`src/rtl/ldpc_fetch_pkg.sv`:
```
// ============================================================================
// ldpc_fetch_pkg : shared FSM encoding and default geometry for ldpc_fetch
// Rev 1.0
// ============================================================================
`default_nettype none

package ldpc_fetch_pkg;

  typedef enum logic [1:0] {
    S_IDLE = 2'd0,
    S_REQ  = 2'd1,
    S_RECV = 2'd2,
    S_DONE = 2'd3
  } state_t;

  localparam int WID_DEF    = 6;
  localparam int CW_LEN_DEF = 9216;
  localparam int PACK_DEF   = 4;
  localparam int WDOG_DEF   = 1023;
  localparam int ADDR_W_DEF = $clog2(CW_LEN_DEF / PACK_DEF);

endpackage

`default_nettype wire

```
`src/rtl/ldpc_fetch_if.sv`:
```
// ============================================================================
// ldpc_fetch_if : deinterleaver-side and decoder-side signals of ldpc_fetch
// Rev 1.0
// ============================================================================
`default_nettype none

interface ldpc_fetch_if
  import ldpc_fetch_pkg::*;
#(
  parameter int WID  = WID_DEF,
  parameter int PACK = PACK_DEF,
  parameter int AW   = ADDR_W_DEF
);
  logic                bidin_rdy;
  logic                bidin_full;
  logic                bidin_ena_out;
  logic [WID-1:0]      bidin_dout;
  logic                dec_ready;
  logic                ldpc_req;
  logic                ldpc_fin;
  logic                dec_wr;
  logic [AW-1:0]       dec_addr;
  logic [WID*PACK-1:0] dec_data;
  logic                dec_start;
  logic                fetch_err;
  logic                ovf_warn;

  modport master (
    input  bidin_rdy, bidin_full, bidin_ena_out, bidin_dout, dec_ready,
    output ldpc_req, ldpc_fin, dec_wr, dec_addr, dec_data, dec_start,
           fetch_err, ovf_warn
  );

  modport slave (
    output bidin_rdy, bidin_full, bidin_ena_out, bidin_dout, dec_ready,
    input  ldpc_req, ldpc_fin, dec_wr, dec_addr, dec_data, dec_start,
           fetch_err, ovf_warn
  );
endinterface

`default_nettype wire

```
`src/rtl/ldpc_fetch_pack.sv`:
```
// ============================================================================
// ldpc_pack : packs accepted samples into decoder words, generates dec_wr/addr
// Rev 1.0
// ============================================================================
`default_nettype none

module ldpc_pack
  import ldpc_fetch_pkg::*;
#(
  parameter int WID  = WID_DEF,
  parameter int PACK = PACK_DEF,
  parameter int AW   = ADDR_W_DEF
) (
  input  wire logic                clk6,
  input  wire logic                rst_n,
  input  wire logic                clr_i,
  input  wire logic                acc_i,
  input  wire logic [WID-1:0]      din_i,
  output      logic                wr_o,
  output      logic [AW-1:0]       addr_o,
  output      logic [WID*PACK-1:0] data_o
);
  localparam int DW = WID * PACK;
  localparam int IW = (PACK > 1) ? $clog2(PACK) : 1;

  logic [DW-1:0] word_d;
  logic [DW-1:0] data_q;
  logic [IW-1:0] idx_q;
  logic [AW-1:0] addr_q;
  logic          wr_q;

  // Newest sample enters at the top, so the first sample ends up in the LSBs.
  if (PACK > 1) begin : g_multi
    logic [DW-WID-1:0] sh_q;

    always_ff @(posedge clk6 or negedge rst_n) begin
      if (!rst_n) begin
        sh_q <= '0;
      end else if (clr_i) begin
        sh_q <= '0;
      end else if (acc_i) begin
        sh_q <= word_d[DW-1:WID];
      end
    end

    assign word_d = {din_i, sh_q};
  end else begin : g_single
    assign word_d = din_i;
  end

  always_ff @(posedge clk6 or negedge rst_n) begin
    if (!rst_n) begin
      idx_q  <= '0;
      addr_q <= '0;
      data_q <= '0;
      wr_q   <= 1'b0;
    end else begin
      wr_q <= 1'b0;
      if (clr_i) begin
        idx_q  <= '0;
        addr_q <= '0;
      end else begin
        if (wr_q) begin
          addr_q <= addr_q + 1'b1;
        end
        if (acc_i) begin
          if (idx_q == IW'(PACK - 1)) begin
            idx_q  <= '0;
            data_q <= word_d;
            wr_q   <= 1'b1;
          end else begin
            idx_q <= idx_q + 1'b1;
          end
        end
      end
    end
  end

  assign wr_o   = wr_q;
  assign addr_o = addr_q;
  assign data_o = data_q;

endmodule

`default_nettype wire

```
`src/rtl/ldpc_fetch.sv`:
```
// ============================================================================
// ldpc_fetch : requests codewords from the deinterleaver and fills decoder RAM
// Rev 1.0
// ============================================================================
`default_nettype none

module ldpc_fetch
  import ldpc_fetch_pkg::*;
#(
  parameter int WID    = WID_DEF,
  parameter int CW_LEN = CW_LEN_DEF,
  parameter int PACK   = PACK_DEF,
  parameter int WDOG   = WDOG_DEF
) (
  input wire logic     clk6,
  input wire logic     rst_n,
  ldpc_fetch_if.master bus
);
  localparam int AW = $clog2(CW_LEN / PACK);
  localparam int CW = $clog2(CW_LEN);
  localparam int WW = $clog2(WDOG + 1);

  state_t        state_q, state_d;
  logic [CW-1:0] cnt_q, cnt_d;
  logic [WW-1:0] wd_q, wd_d;
  logic          accept;
  logic          timeout;
  logic          req_q, fin_q, start_q, err_q, ovf_q, full_q;

  always_comb begin
    state_d = state_q;
    cnt_d   = cnt_q;
    wd_d    = wd_q;
    accept  = 1'b0;
    timeout = 1'b0;
    case (state_q)
      S_IDLE: begin
        if (bus.bidin_rdy && bus.dec_ready) begin
          state_d = S_REQ;
        end
      end
      S_REQ: begin
        state_d = S_RECV;
        cnt_d   = '0;
        wd_d    = '0;
      end
      S_RECV: begin
        if (bus.bidin_ena_out) begin
          accept = 1'b1;
          wd_d   = '0;
          if (cnt_q == CW'(CW_LEN - 1)) begin
            state_d = S_DONE;
          end else begin
            cnt_d = cnt_q + 1'b1;
          end
        end else if (wd_q == WW'(WDOG - 1)) begin
          // This idle cycle is the WDOG-th in a row: abandon the codeword.
          timeout = 1'b1;
          state_d = S_IDLE;
        end else begin
          wd_d = wd_q + 1'b1;
        end
      end
      S_DONE: begin
        state_d = S_IDLE;
      end
      default: begin
        state_d = S_IDLE;
      end
    endcase
  end

  always_ff @(posedge clk6 or negedge rst_n) begin
    if (!rst_n) begin
      state_q <= S_IDLE;
      cnt_q   <= '0;
      wd_q    <= '0;
      req_q   <= 1'b0;
      fin_q   <= 1'b0;
      start_q <= 1'b0;
      err_q   <= 1'b0;
      ovf_q   <= 1'b0;
      full_q  <= 1'b0;
    end else begin
      state_q <= state_d;
      cnt_q   <= cnt_d;
      wd_q    <= wd_d;
      req_q   <= (state_d == S_REQ);
      fin_q   <= (state_q == S_DONE);
      start_q <= (state_q == S_DONE);
      err_q   <= timeout;
      full_q  <= bus.bidin_full;
      ovf_q   <= bus.bidin_full && !full_q && (state_q == S_IDLE);
    end
  end

  ldpc_pack #(
    .WID  (WID),
    .PACK (PACK),
    .AW   (AW)
  ) u_pack (
    .clk6   (clk6),
    .rst_n  (rst_n),
    .clr_i  (state_q == S_REQ),
    .acc_i  (accept),
    .din_i  (bus.bidin_dout),
    .wr_o   (bus.dec_wr),
    .addr_o (bus.dec_addr),
    .data_o (bus.dec_data)
  );

  assign bus.ldpc_req  = req_q;
  assign bus.ldpc_fin  = fin_q;
  assign bus.dec_start = start_q;
  assign bus.fetch_err = err_q;
  assign bus.ovf_warn  = ovf_q;

endmodule

`default_nettype wire
```
`src/flat_wrapper.sv`:
```
// flat-port wrapper written by rule: the top's interface ports become plain ports
module ldpc_fetch_flat import ldpc_fetch_pkg::*;
#(
  parameter int WID    = WID_DEF,
  parameter int CW_LEN = CW_LEN_DEF,
  parameter int PACK   = PACK_DEF,
  parameter int WDOG   = WDOG_DEF
)
  (clk6, rst_n, bus_bidin_rdy, bus_bidin_full, bus_bidin_ena_out, bus_bidin_dout, bus_dec_ready, bus_ldpc_req, bus_ldpc_fin, bus_dec_wr, bus_dec_addr, bus_dec_data, bus_dec_start, bus_fetch_err, bus_ovf_warn);
  ldpc_fetch_if #(.WID(WID), .PACK(PACK)) bus_i ();
  input wire logic clk6;
  input wire logic rst_n;
  input wire logic [$bits(bus_i.bidin_rdy)-1:0] bus_bidin_rdy;
  input wire logic [$bits(bus_i.bidin_full)-1:0] bus_bidin_full;
  input wire logic [$bits(bus_i.bidin_ena_out)-1:0] bus_bidin_ena_out;
  input wire logic [$bits(bus_i.bidin_dout)-1:0] bus_bidin_dout;
  input wire logic [$bits(bus_i.dec_ready)-1:0] bus_dec_ready;
  output wire logic [$bits(bus_i.ldpc_req)-1:0] bus_ldpc_req;
  output wire logic [$bits(bus_i.ldpc_fin)-1:0] bus_ldpc_fin;
  output wire logic [$bits(bus_i.dec_wr)-1:0] bus_dec_wr;
  output wire logic [$bits(bus_i.dec_addr)-1:0] bus_dec_addr;
  output wire logic [$bits(bus_i.dec_data)-1:0] bus_dec_data;
  output wire logic [$bits(bus_i.dec_start)-1:0] bus_dec_start;
  output wire logic [$bits(bus_i.fetch_err)-1:0] bus_fetch_err;
  output wire logic [$bits(bus_i.ovf_warn)-1:0] bus_ovf_warn;
  assign bus_i.bidin_rdy = bus_bidin_rdy;
  assign bus_i.bidin_full = bus_bidin_full;
  assign bus_i.bidin_ena_out = bus_bidin_ena_out;
  assign bus_i.bidin_dout = bus_bidin_dout;
  assign bus_i.dec_ready = bus_dec_ready;
  assign bus_ldpc_req = bus_i.ldpc_req;
  assign bus_ldpc_fin = bus_i.ldpc_fin;
  assign bus_dec_wr = bus_i.dec_wr;
  assign bus_dec_addr = bus_i.dec_addr;
  assign bus_dec_data = bus_i.dec_data;
  assign bus_dec_start = bus_i.dec_start;
  assign bus_fetch_err = bus_i.fetch_err;
  assign bus_ovf_warn = bus_i.ovf_warn;
  ldpc_fetch #(.WID(WID), .CW_LEN(CW_LEN), .PACK(PACK), .WDOG(WDOG)) u_core (.clk6(clk6), .rst_n(rst_n), .bus(bus_i));
endmodule
```
`config.mk`:
```
export PLATFORM = asap7
export DESIGN_NAME = ldpc_fetch_flat
export DESIGN_NICKNAME = d
export VERILOG_FILES = /design/src/rtl/ldpc_fetch_pkg.sv /design/src/rtl/ldpc_fetch_if.sv /design/src/rtl/ldpc_fetch_pack.sv /design/src/rtl/ldpc_fetch.sv /design/src/flat_wrapper.sv
export SDC_FILE = /design/constraint.sdc
export NUM_CORES = 1
export LEC_CHECK = 0
export BUFFER_PORTS_ARGS = -buffer_cell BUFx2_ASAP7_75t_R
export CAP_MARGIN = 20
export CORE_MARGIN = 1
export CORE_UTILIZATION = 55
export CORNER = BC
export DETAILED_ROUTE_END_ITERATION = 10
export PLACE_DENSITY = 0.79
export SLEW_MARGIN = 20
export SYNTH_ARGS = -nofsm -noshare
export SYNTH_HDL_FRONTEND = slang
export SYNTH_SLANG_ARGS = --single-unit
```
`constraint.sdc`:
```
# times in ps, capacitances in fF
create_clock -name clk6 -period 280 [get_ports clk6]
set_clock_uncertainty 5 [all_clocks]
set_input_delay 56 -clock clk6 [delete_from_list [all_inputs] [get_ports clk6]]
set_output_delay 56 -clock clk6 [all_outputs]
set_load 0.5 [all_outputs]
```
# [Word-level counts from Yosys, hierarchy flattened]
# Cells that the tools add are included.
[classes] add_sub_neg=4 n_eq_ne=10 muxes=26 n_bitwise=1 reduce_logical=11
[ops] cell="$mux W18" n=2
[ops] cell="$mux W14" n=2
[ops] cell="$pmux W14 S2" n=1
[ops] cell="$mux W12" n=2
[ops] cell="$mux W10" n=2
[ops] cell="$pmux W10 S2" n=1
[ops] cell="$add A14 B1 Y14 const B" n=1
[ops] cell="$eq A14 B14 Y1 const B" n=1
[ops] cell="$mux W2" n=7
[ops] cell="$add A12 B1 Y12 const B" n=1
[ops] cell="$add A10 B1 Y10 const B" n=1
[ops] cell="$eq A10 B10 Y1 const B" n=1
[ops] cell="$mux W1" n=8
[ops] cell="$pmux W2 S4" n=1
[ops] cell="$eq A2 B2 Y1 const B" n=3
[ops] cell="$reduce_and A3 Y1" n=2
[ops] cell="$reduce_bool A2 Y1" n=3
[ops] cell="$eq A2 B1 Y1 const B" n=2
[ops] cell="$ne A2 B2 Y1 const B" n=2
[ops] cell="$logic_and A1 B1 Y1" n=3
[ops] cell="$ne A3 B3 Y1 const B" n=1
[ops] cell="$add A2 B1 Y2 const B" n=1
[ops] cell="$logic_not A2 Y1" n=1
[ops] cell="$reduce_and A2 Y1" n=1
[ops] cell="other kinds (2)" n=2
[totals] register_bits=88 in_bits=12 output_inout_bits=42 elab_cells=65

# [Logic depth before layout (Yosys ltp)]
# Gate-level depths: netlist of the first run.
[logic_depth] word_depth=5 ltp_mapped=9 ltp_nobuf=6

# [By module]
# Synthesis of the first run repeated with hierarchy kept, for this count alone.
[unflattened] cells_unflattened=397 area_unflattened_um2=61.003
[by_module_without_submodules] module="ldpc_pack" n_inst=1 cells_each=243 area_per_inst_um2=37.616 seq_area_each_um2=21.608
[by_module_without_submodules] module="ldpc_fetch" n_inst=1 cells_each=154 area_per_inst_um2=23.386 seq_area_each_um2=11.751

# [Worst setup path after synthesis of the first run]
# No wires, ideal clock.
[synth_path] path_type="flip-flop to flip-flop" startpoint="register u_core.cnt_q[0]" endpoint="register u_core.cnt_q[13]" setup_time_ps=14.6 arrival_time_ps=191.8 required_ps=260.4 path_slack_ps=68.5 stages_incl_launch_ff=6 n_path_buf=0 synth_period_minus_slack_ps=211.5 path_cell_list="DFFASRHQNx1 OR5x1 OR4x1 OR5x1 INVx1 AO21x2"
[synth_between] elab_chain_len=4 elab_cells_between_ends=7 classes_between="1 x add/sub; 2 x eq/ne; 3 x mux; 1 x reduce/logical"
[synth_rtl] element="from (decl)" line_no="ldpc_fetch.sv:24" text="logic [CW-1:0] cnt_q, cnt_d;"
[synth_rtl] element="from (signal assigned)" line_no="ldpc_fetch.sv:86" text="cnt_q <= cnt_d;"
[synth_rtl] element="$add A14 B1 Y14" line_no="ldpc_fetch.sv:54" text="cnt_d = cnt_q + 1'b1;"
[synth_rtl] element="$mux W14" line_no="ldpc_fetch.sv:51" text="if (cnt_q == CW'(CW_LEN - 1)) begin"
[synth_rtl] element="$mux W14" line_no="ldpc_fetch.sv:48" text="if (bus.bidin_ena_out) begin"
[synth_rtl] element="$pmux W14 S2" line_no="ldpc_fetch.sv:36" text="case (state_q)"
# Several ways; a longest one is shown, not always the timed one. The select of a mux whose other input is x is not followed.
# A chain may end at the register's enable or synchronous reset.

# [Final worst setup path of the first run]
[layout_path] startpoint="register u_core.state_q[1]" endpoint="register u_core.cnt_q[2]"
[layout_between] elab_chain_len=3 elab_cells_between_ends=7 classes_between="4 x eq/ne; 1 x mux; 2 x reduce/logical"
[layout_rtl] element="from (decl)" line_no="ldpc_fetch.sv:23" text="state_t state_q, state_d;"
[layout_rtl] element="from (signal assigned)" line_no="ldpc_fetch.sv:85" text="state_q <= state_d;"
[layout_rtl] element="$eq A2 B2 Y1 or $eq A2 B1 Y1 (tied branches)" line_no="ldpc_fetch.sv:36"
[layout_rtl] element="$ne A2 B2 Y1 (no line) or $reduce_bool A2 Y1 (tied branches)"
[layout_rtl] element="$reduce_and A3 Y1 (no line)"
# Several ways; a longest one is shown, not always the timed one.

==> results_dict.tcl, run 1 <==
set metrics [dict create \
    post_drt_wl_per_cell_um 1.606 \
    reg2reg_slack_ps 46 \
    rows 38 \
    synthToLayoutAreaGrowth_pct 16.89 \
    die_area_sq_um 157.8 \
    hold_class "primary input to register" \
    worstMarginPinSlew_ps 111.7 \
    ir_drop_uv 11760 \
    ys_types 30 \
    layout_min_cycle_time_ps 234.3 \
    initial_core_util_pct 56.80 \
    cpLargestDelayFamily "flip-flops" \
    synth_commonest_cells "DFFASRHQNx1, INVx1, AO21x1" \
    drt_first_pass_iters 3 \
    finalHoldViolations 0 \
    finalMaxSlewViolations 0 \
    drive_above_1_share_pct 24.60 \
    clkTransAtPathRegs_ps 28 \
    ant_nets 0 \
    finalSetupViolations 0 \
    cp_max_fo 34 \
    pin_count 54 \
    worstPathArrival_ps 264 \
    cts.sinks 88 \
    grt_overflow_total 0 \
    grt_usage_pct 8.127 \
    place_congestion 0.5422 \
    grt_max_degree 60 \
    finalCritPeriodShare_pct 83.67 \
    dieHeight_um 12.56 \
    yosysTopAreaCell "DFFASRHQNx1" \
    power_per_cell_area_nw_per_um2 21420 \
    hpwl_um 736.5 \
    cts_tree "done" \
    finalWirelength_um 1023 \
    drt_iter0_drc 152 \
    slowest_stage "DFFASRHQNx1" \
    num_vias 4162 \
    drc 0 \
    status "completed" \
    relSlewSlack_pct 65.10 \
    io_buffers 53 \
    hold_buffers 1 \
    ys_seq_area_share_pct 54.36 \
    synth.avg_cell_area_sq_um 0.1475 \
    p_leak_uw 0.03148 \
    yosysMostFrequentCell "DFFASRHQNx1" \
    synth.cell_area_sq_um 61.37 \
    final_cells 637 \
    dieWidth_um 12.56 \
    r2r_start "u_core.state_q[1]" \
    cts_setup_buffers 0 \
    crit_path_start "u_core.state_q[1]" \
    worstHoldStart "bus_bidin_full" \
    path_cells "OR3x1 -> BUFx3 -> AOI21x1 -> AND4x1 -> AO21x1" \
    yosys-top-cells-area "DFFASRHQNx1, INVx1, OA21x2" \
    async_reset_ff_share_pct 100.0 \
    grt_pass1_wl_um 1744 \
    cts_buffers 9 \
    crit_buf_inv 1 \
    final_nets 569 \
    critical_path_required_ps 310 \
    place_inst 621 \
    synth-seq-cells 88 \
    cp_slowest_stage_delay_ps 68 \
    drv_cap 0 \
    cts.repair.resized 0 \
    ctsRootBufferMaster "BUFx2" \
    path_class "register to register" \
    vias_per_cell 6.534 \
    antenna_cells 0 \
    grt_pass1_vias 3831 \
    htreeDepth 3 \
    synthCells 416 \
    fmax_mhz 4269 \
    rsz0062_at_grt "no" \
    critPathLaunchType "register" \
    cts_max_path_buffers 2 \
    ys.flop_type "DFFASRHQNx1" \
    yosysWarnings 1 \
    core-area_sq_um 108.0 \
    yosysTopAreaCellShare_pct 54.36 \
    clock_latency_ps 47 \
    end_kind "register" \
    setup_tns_ps 0 \
]
-- state kept, by name, summed over array words and instances (netlist names) --
name and count:
u_core.u_pack.idx_q 2, u_core.u_pack.g_multi.sh_q 18, u_core.full_q 1, u_core.bus.ldpc_fin 1
u_core.u_pack.wr_o 1, u_core.bus.ldpc_req 1, u_core.cnt_q 14, u_core.u_pack.data_o 24
u_core.state_q 2, u_core.bus.fetch_err 1, u_core.bus.ovf_warn 1, u_core.wd_q 10
u_core.u_pack.addr_o 12
-- where the power goes --
part           internal, uW  total [uW]  switching (uW)
Combinational           298         585             288
Clock                  89.4         234             144
Sequential              599         717             118
Total                   986        1540             550
-- worst paths after layout --
kind	end	cells after the start
worst max-delay path	u_core.cnt_q[2]	5
worst min-delay path	u_core.full_q	2
worst max register to register	u_core.cnt_q[2]	5
worst min register to register	u_core.u_pack.g_multi.sh_q[4]	1
max in group asynchronous	u_core.bus.fetch_err	2
min in group asynchronous	u_core.u_pack.addr_o[5]	1
-- cells in the final DEF (no fill, tap or decap) --
cell type,n
AO21x2,1
OA21x2,30
AND4x1,6
BUFx12,1
TIEHIx1,88
OR3x1,26
AND3x1,21
OAI21x1,26
OR4x1,9
XNOR2x2,2
AND2x2,18
OR2x2,7
INVx2,2
NOR2x1,10
BUFx6f,2
AND5x1,1
OR5x1,6
OR3x2,1
AO21x1,32
NAND2x1,28
AO22x1,2
INVx3,1
DFFASRHQNx1,88
AOI21x1,4
AO221x1,4
AOI22x1,2
BUFx2,68
INVx1,70
BUFx3,3
XOR2x2,2
-- worst reg2reg max path: stages (launching register included) --
cell and delay (ps):
DFFASRHQNx1 68, OR3x1 32, BUFx3 34, AOI21x1 46, AND4x1 26, AO21x1 12
-- kinds of logic after synthesis --
family,Yosys count,synth area share (%)
other,1,0.07128
AO/OA/AOI/OAI,101,17.27
buffers and inverters,89,7.579
AND/OR/NAND/NOR,133,19.67
flip-flops,88,54.36
XOR/XNOR,4,1.045
-- per-layer routing --
metal | up-vias | global-route usage [%] | wire [um]
M7 | - | 0 | 0
M6 | 0 | 0 | 0
M5 | 0 | 3.003 | 35
M4 | 43 | 1.849 | 86
M3 | 250 | 16.83 | 530
M2 | 2303 | 18.18 | 370
M1 | 1566 | - | -
-- metrics by stage --
| step | util (%) | power (uW) | area (sq um) | worst slack (ps) | hold WS, ps |
|---|---|---|---|---|---|
| finish | 66.40 | 1536 | 71.73 | 45.73 | 12.39 |
| detailed placement | 65.17 | 1318 | 70.41 | 41.31 | 35.46 |
| global placement | 65.17 | 1307 | 70.41 | 44.02 | 34.16 |
| global route | 66.40 | 1597 | 71.73 | 38.61 | 6.852 |
| CTS | 66.40 | 1544 | 71.73 | 44.55 | 10.68 |
| floorplan | - | 1181 | 65.17 | 68.53 | 32.87 |
-- layout make-up --
class,count,area [sq um]
clock buffer,15,1.254
inverter,73,3.251
tie,88,3.849
multi-input combinational,238,23.31
fill,575,36.30
timing repair buffer,59,4.491
tap,76,2.216
sequential,88,33.36
Power figures use the tool's default switching activity.
==> run 2, diff against run 1 <==
- ABC_AREA: default -> 1
- clock period: 280 -> 240 ps (I/O delays scaled with it)
==> run 2 against run 1 <==
Power grew 5.7%. Die area grew 8.3%. Non-clock buffer count grew 6. Design area grew 9.6%. Utilization shrank 0.29 points. Combinational power shrank 8.4%. Synthesized cell count grew 16%. Sequential share of layout area shrank 4.1 points. Final cell count grew 12%. Critical path depth grew 2.
==> results_dict.tcl, run 2 <==
set metrics [dict create \
    cts_setup_buffers 0 \
    fmax_mhz 4718 \
    dieHeight_um 13.07 \
    drv_cap 0 \
    yosysTopAreaCell "DFFASRHQNx1" \
    ctsRootBufferMaster "BUFx4" \
    cpLargestDelayFamily "simple AND/OR/NAND/NOR gates" \
    cts_max_path_buffers 2 \
    drt_iter0_drc 84 \
    clkPwrFrac_pct 19.9 \
    worstHoldStart "bus_bidin_full" \
    finalWirelength_um 1073 \
    cts_buffers 9 \
    finalSetupViolations 0 \
    pin_count 54 \
    yosysTopAreaCellShare_pct 49.46 \
    drt_first_pass_iters 4 \
    post_drt_wl_per_cell_um 1.509 \
    clock_latency_ps 48 \
    p_leak_uw 0.03418 \
    critPathLaunchType "register" \
    status "completed" \
    ys_seq_area_share_pct 49.46 \
    power_uw 1624 \
    synthCells 482 \
    ys_types 31 \
    crit_buf_inv 1 \
    synth_commonest_cells "DFFASRHQNx1, INVx1, NOR2x1" \
    setup_tns_ps 0 \
    finalMaxSlewViolations 0 \
    rows 40 \
    die_area_sq_um 170.9 \
    worstPathArrival_ps 242 \
    antenna_cells 0 \
    hold_buffers 1 \
    ant_nets 0 \
    power_per_cell_area_nw_per_um2 20650 \
    internal_power_uw 1048 \
    clkTransAtPathRegs_ps 20 \
    hpwl_um 820.7 \
    largest_reg_flops 24 \
    rsz0062_at_grt "no" \
    io_buffers 53 \
    cts.sinks 88 \
    hold_class "primary input to register" \
    async_reset_ff_share_pct 100.0 \
    final_cells 711 \
    finalHoldViolations 0 \
    crit_path_start "u_core.state_q[1]" \
    synthToLayoutAreaGrowth_pct 16.60 \
    yosysWarnings 1 \
    layout_min_cycle_time_ps 212.0 \
    synth.cell_area_sq_um 67.45 \
    initial_core_util_pct 56.69 \
    grt_pass1_vias 4129 \
    drc 0 \
    vias_per_cell 6.146 \
    worstMarginPinSlew_ps 121.6 \
    grt_max_degree 33 \
    htreeDepth 3 \
    final_core_util_pct 66.10 \
    sequentialPowerShare_pct 47.1 \
    num_vias 4370 \
    r2r_start "u_core.state_q[1]" \
    cts_tree "done" \
    synth-seq-cells 88 \
    relSlewSlack_pct 62.00 \
    place_inst 695 \
    grt_overflow_total 0 \
    nFillCells 652 \
    end_kind "register" \
    ir_drop_uv 9950 \
    core-area_sq_um 119.0 \
    p_sw_uw 576.4 \
    place_congestion 0.5417 \
    final_cell_mix "INVx1, DFFASRHQNx1, TIEHIx1" \
    dieWidth_um 13.07 \
    path_cells "INVx3 -> NAND2x2 -> NOR2x2 -> NAND2x1 -> OAI21x1 -> NOR2x1 -> AOI21x1" \
    synth.avg_cell_area_sq_um 0.1399 \
    yosys-top-cells-area "DFFASRHQNx1, NOR2x1, NAND2x1" \
    finalCritPeriodShare_pct 88.32 \
    final_nets 639 \
    comb_power_share_pct 33.0 \
    cp_slowest_stage_delay_ps 58 \
    grt_pass1_wl_um 1816 \
    ys.flop_type "DFFASRHQNx1" \
    drive_above_1_share_pct 19.33 \
    path_class "register to register" \
    cts.repair.resized 0 \
    cp_max_fo 11 \
    netSwitchingFraction_pct 35.49 \
    grt_usage_pct 8.158 \
    slowest_stage "DFFASRHQNx1" \
    critical_path_required_ps 270 \
]
run 2: cell types whose count changed after synthesis, sizes merged, moves of 6 or more:
| cell | previous run | this run |
|---|---|---|
| AND2 | 18 | 12 |
| AND3 | 21 | 9 |
| AND4 | 6 | 0 |
| AO32 | 0 | 19 |
| AOI21 | 4 | 15 |
| INV | 73 | 92 |
| NAND2 | 28 | 60 |
| NOR2 | 10 | 82 |
| OA21 | 30 | 7 |
| OR2 | 7 | 1 |
| OR3 | 27 | 2 |
| OR4 | 9 | 2 |
| OR5 | 6 | 0 |
run 2: final cells by class:
class	count	area (sq um)	area share, %
tap	80	2.333	2.966
multi-input combinational	283	28.31	36.00
sequential	88	33.36	42.42
clock inverter	4	0.3353	0.4264
tie	88	3.849	4.894
timing repair buffer	65	5.074	6.452
clock buffer	11	1.225	1.557
inverter	92	4.155	5.284
run 2: kinds of logic (layout without fill, tap and decap cells):
logic type / count (synthesis) / after routing / share of synthesized area (%)
other cells: 1 / 88 / 0.06485
compound gates: 102 / 102 / 16.28
xor+xnor: 8 / 8 / 1.902
simple gates: 173 / 173 / 23.80
buf+inv: 110 / 172 / 8.495
flops: 88 / 88 / 49.46
run 2: stage by stage:
step	worst slack (ps)	hold slack, ps	cell area (sq um)
floorplan	46.11	26.10	71.25
global placement	35.19	33.22	77.01
detailed placement	31.02	33.22	77.01
CTS	28.78	3.565	78.64
global route	20.39	1.452	78.64
finish	28.03	4.992	78.64
run 2: path summary, 6_finish.rpt:
kind | endpoint | slack, ps | depth (start not counted)
max | u_core.wd_q[6] | 28 | 7
max in group asynchronous | u_core.u_pack.g_multi.sh_q[6] | 149 | 2
max reg2reg | u_core.wd_q[6] | 28 | 7
min in group asynchronous | u_core.full_q | 8 | 1
min reg2reg | u_core.bus.ovf_warn | 34 | 1
min | u_core.full_q | 5 | 2
run 2: routing by layer:
layer | GRT usage (%) | routed length (um) | part of all wire (%) | vias to the layer above
M1 | - | - | - | 1702
M2 | 18.50 | 385 | 36 | 2395
M3 | 16.60 | 553 | 52 | 226
M4 | 1.762 | 88 | 8.2 | 45
M5 | 3.319 | 44 | 4.1 | 2
M6 | 0 | 2 | 0.19 | 0
M7 | 0 | 0 | 0 | -
run 2: worst register-to-register path, stage delays in order, from the launching register on:
cell,delay [ps]
DFFASRHQNx1,58
INVx3,16
NAND2x2,15
NOR2x2,17
NAND2x1,13
OAI21x1,45
NOR2x1,20
AOI21x1,13
run 2: power by group through the flow:
stage	clock network, uW	logic [uW]	registers (uW)
finish	324	536	765
global route	341	567	774
CTS	327	541	766
detailed placement	0	538	780
global placement	0	531	776
floorplan	0	407	756
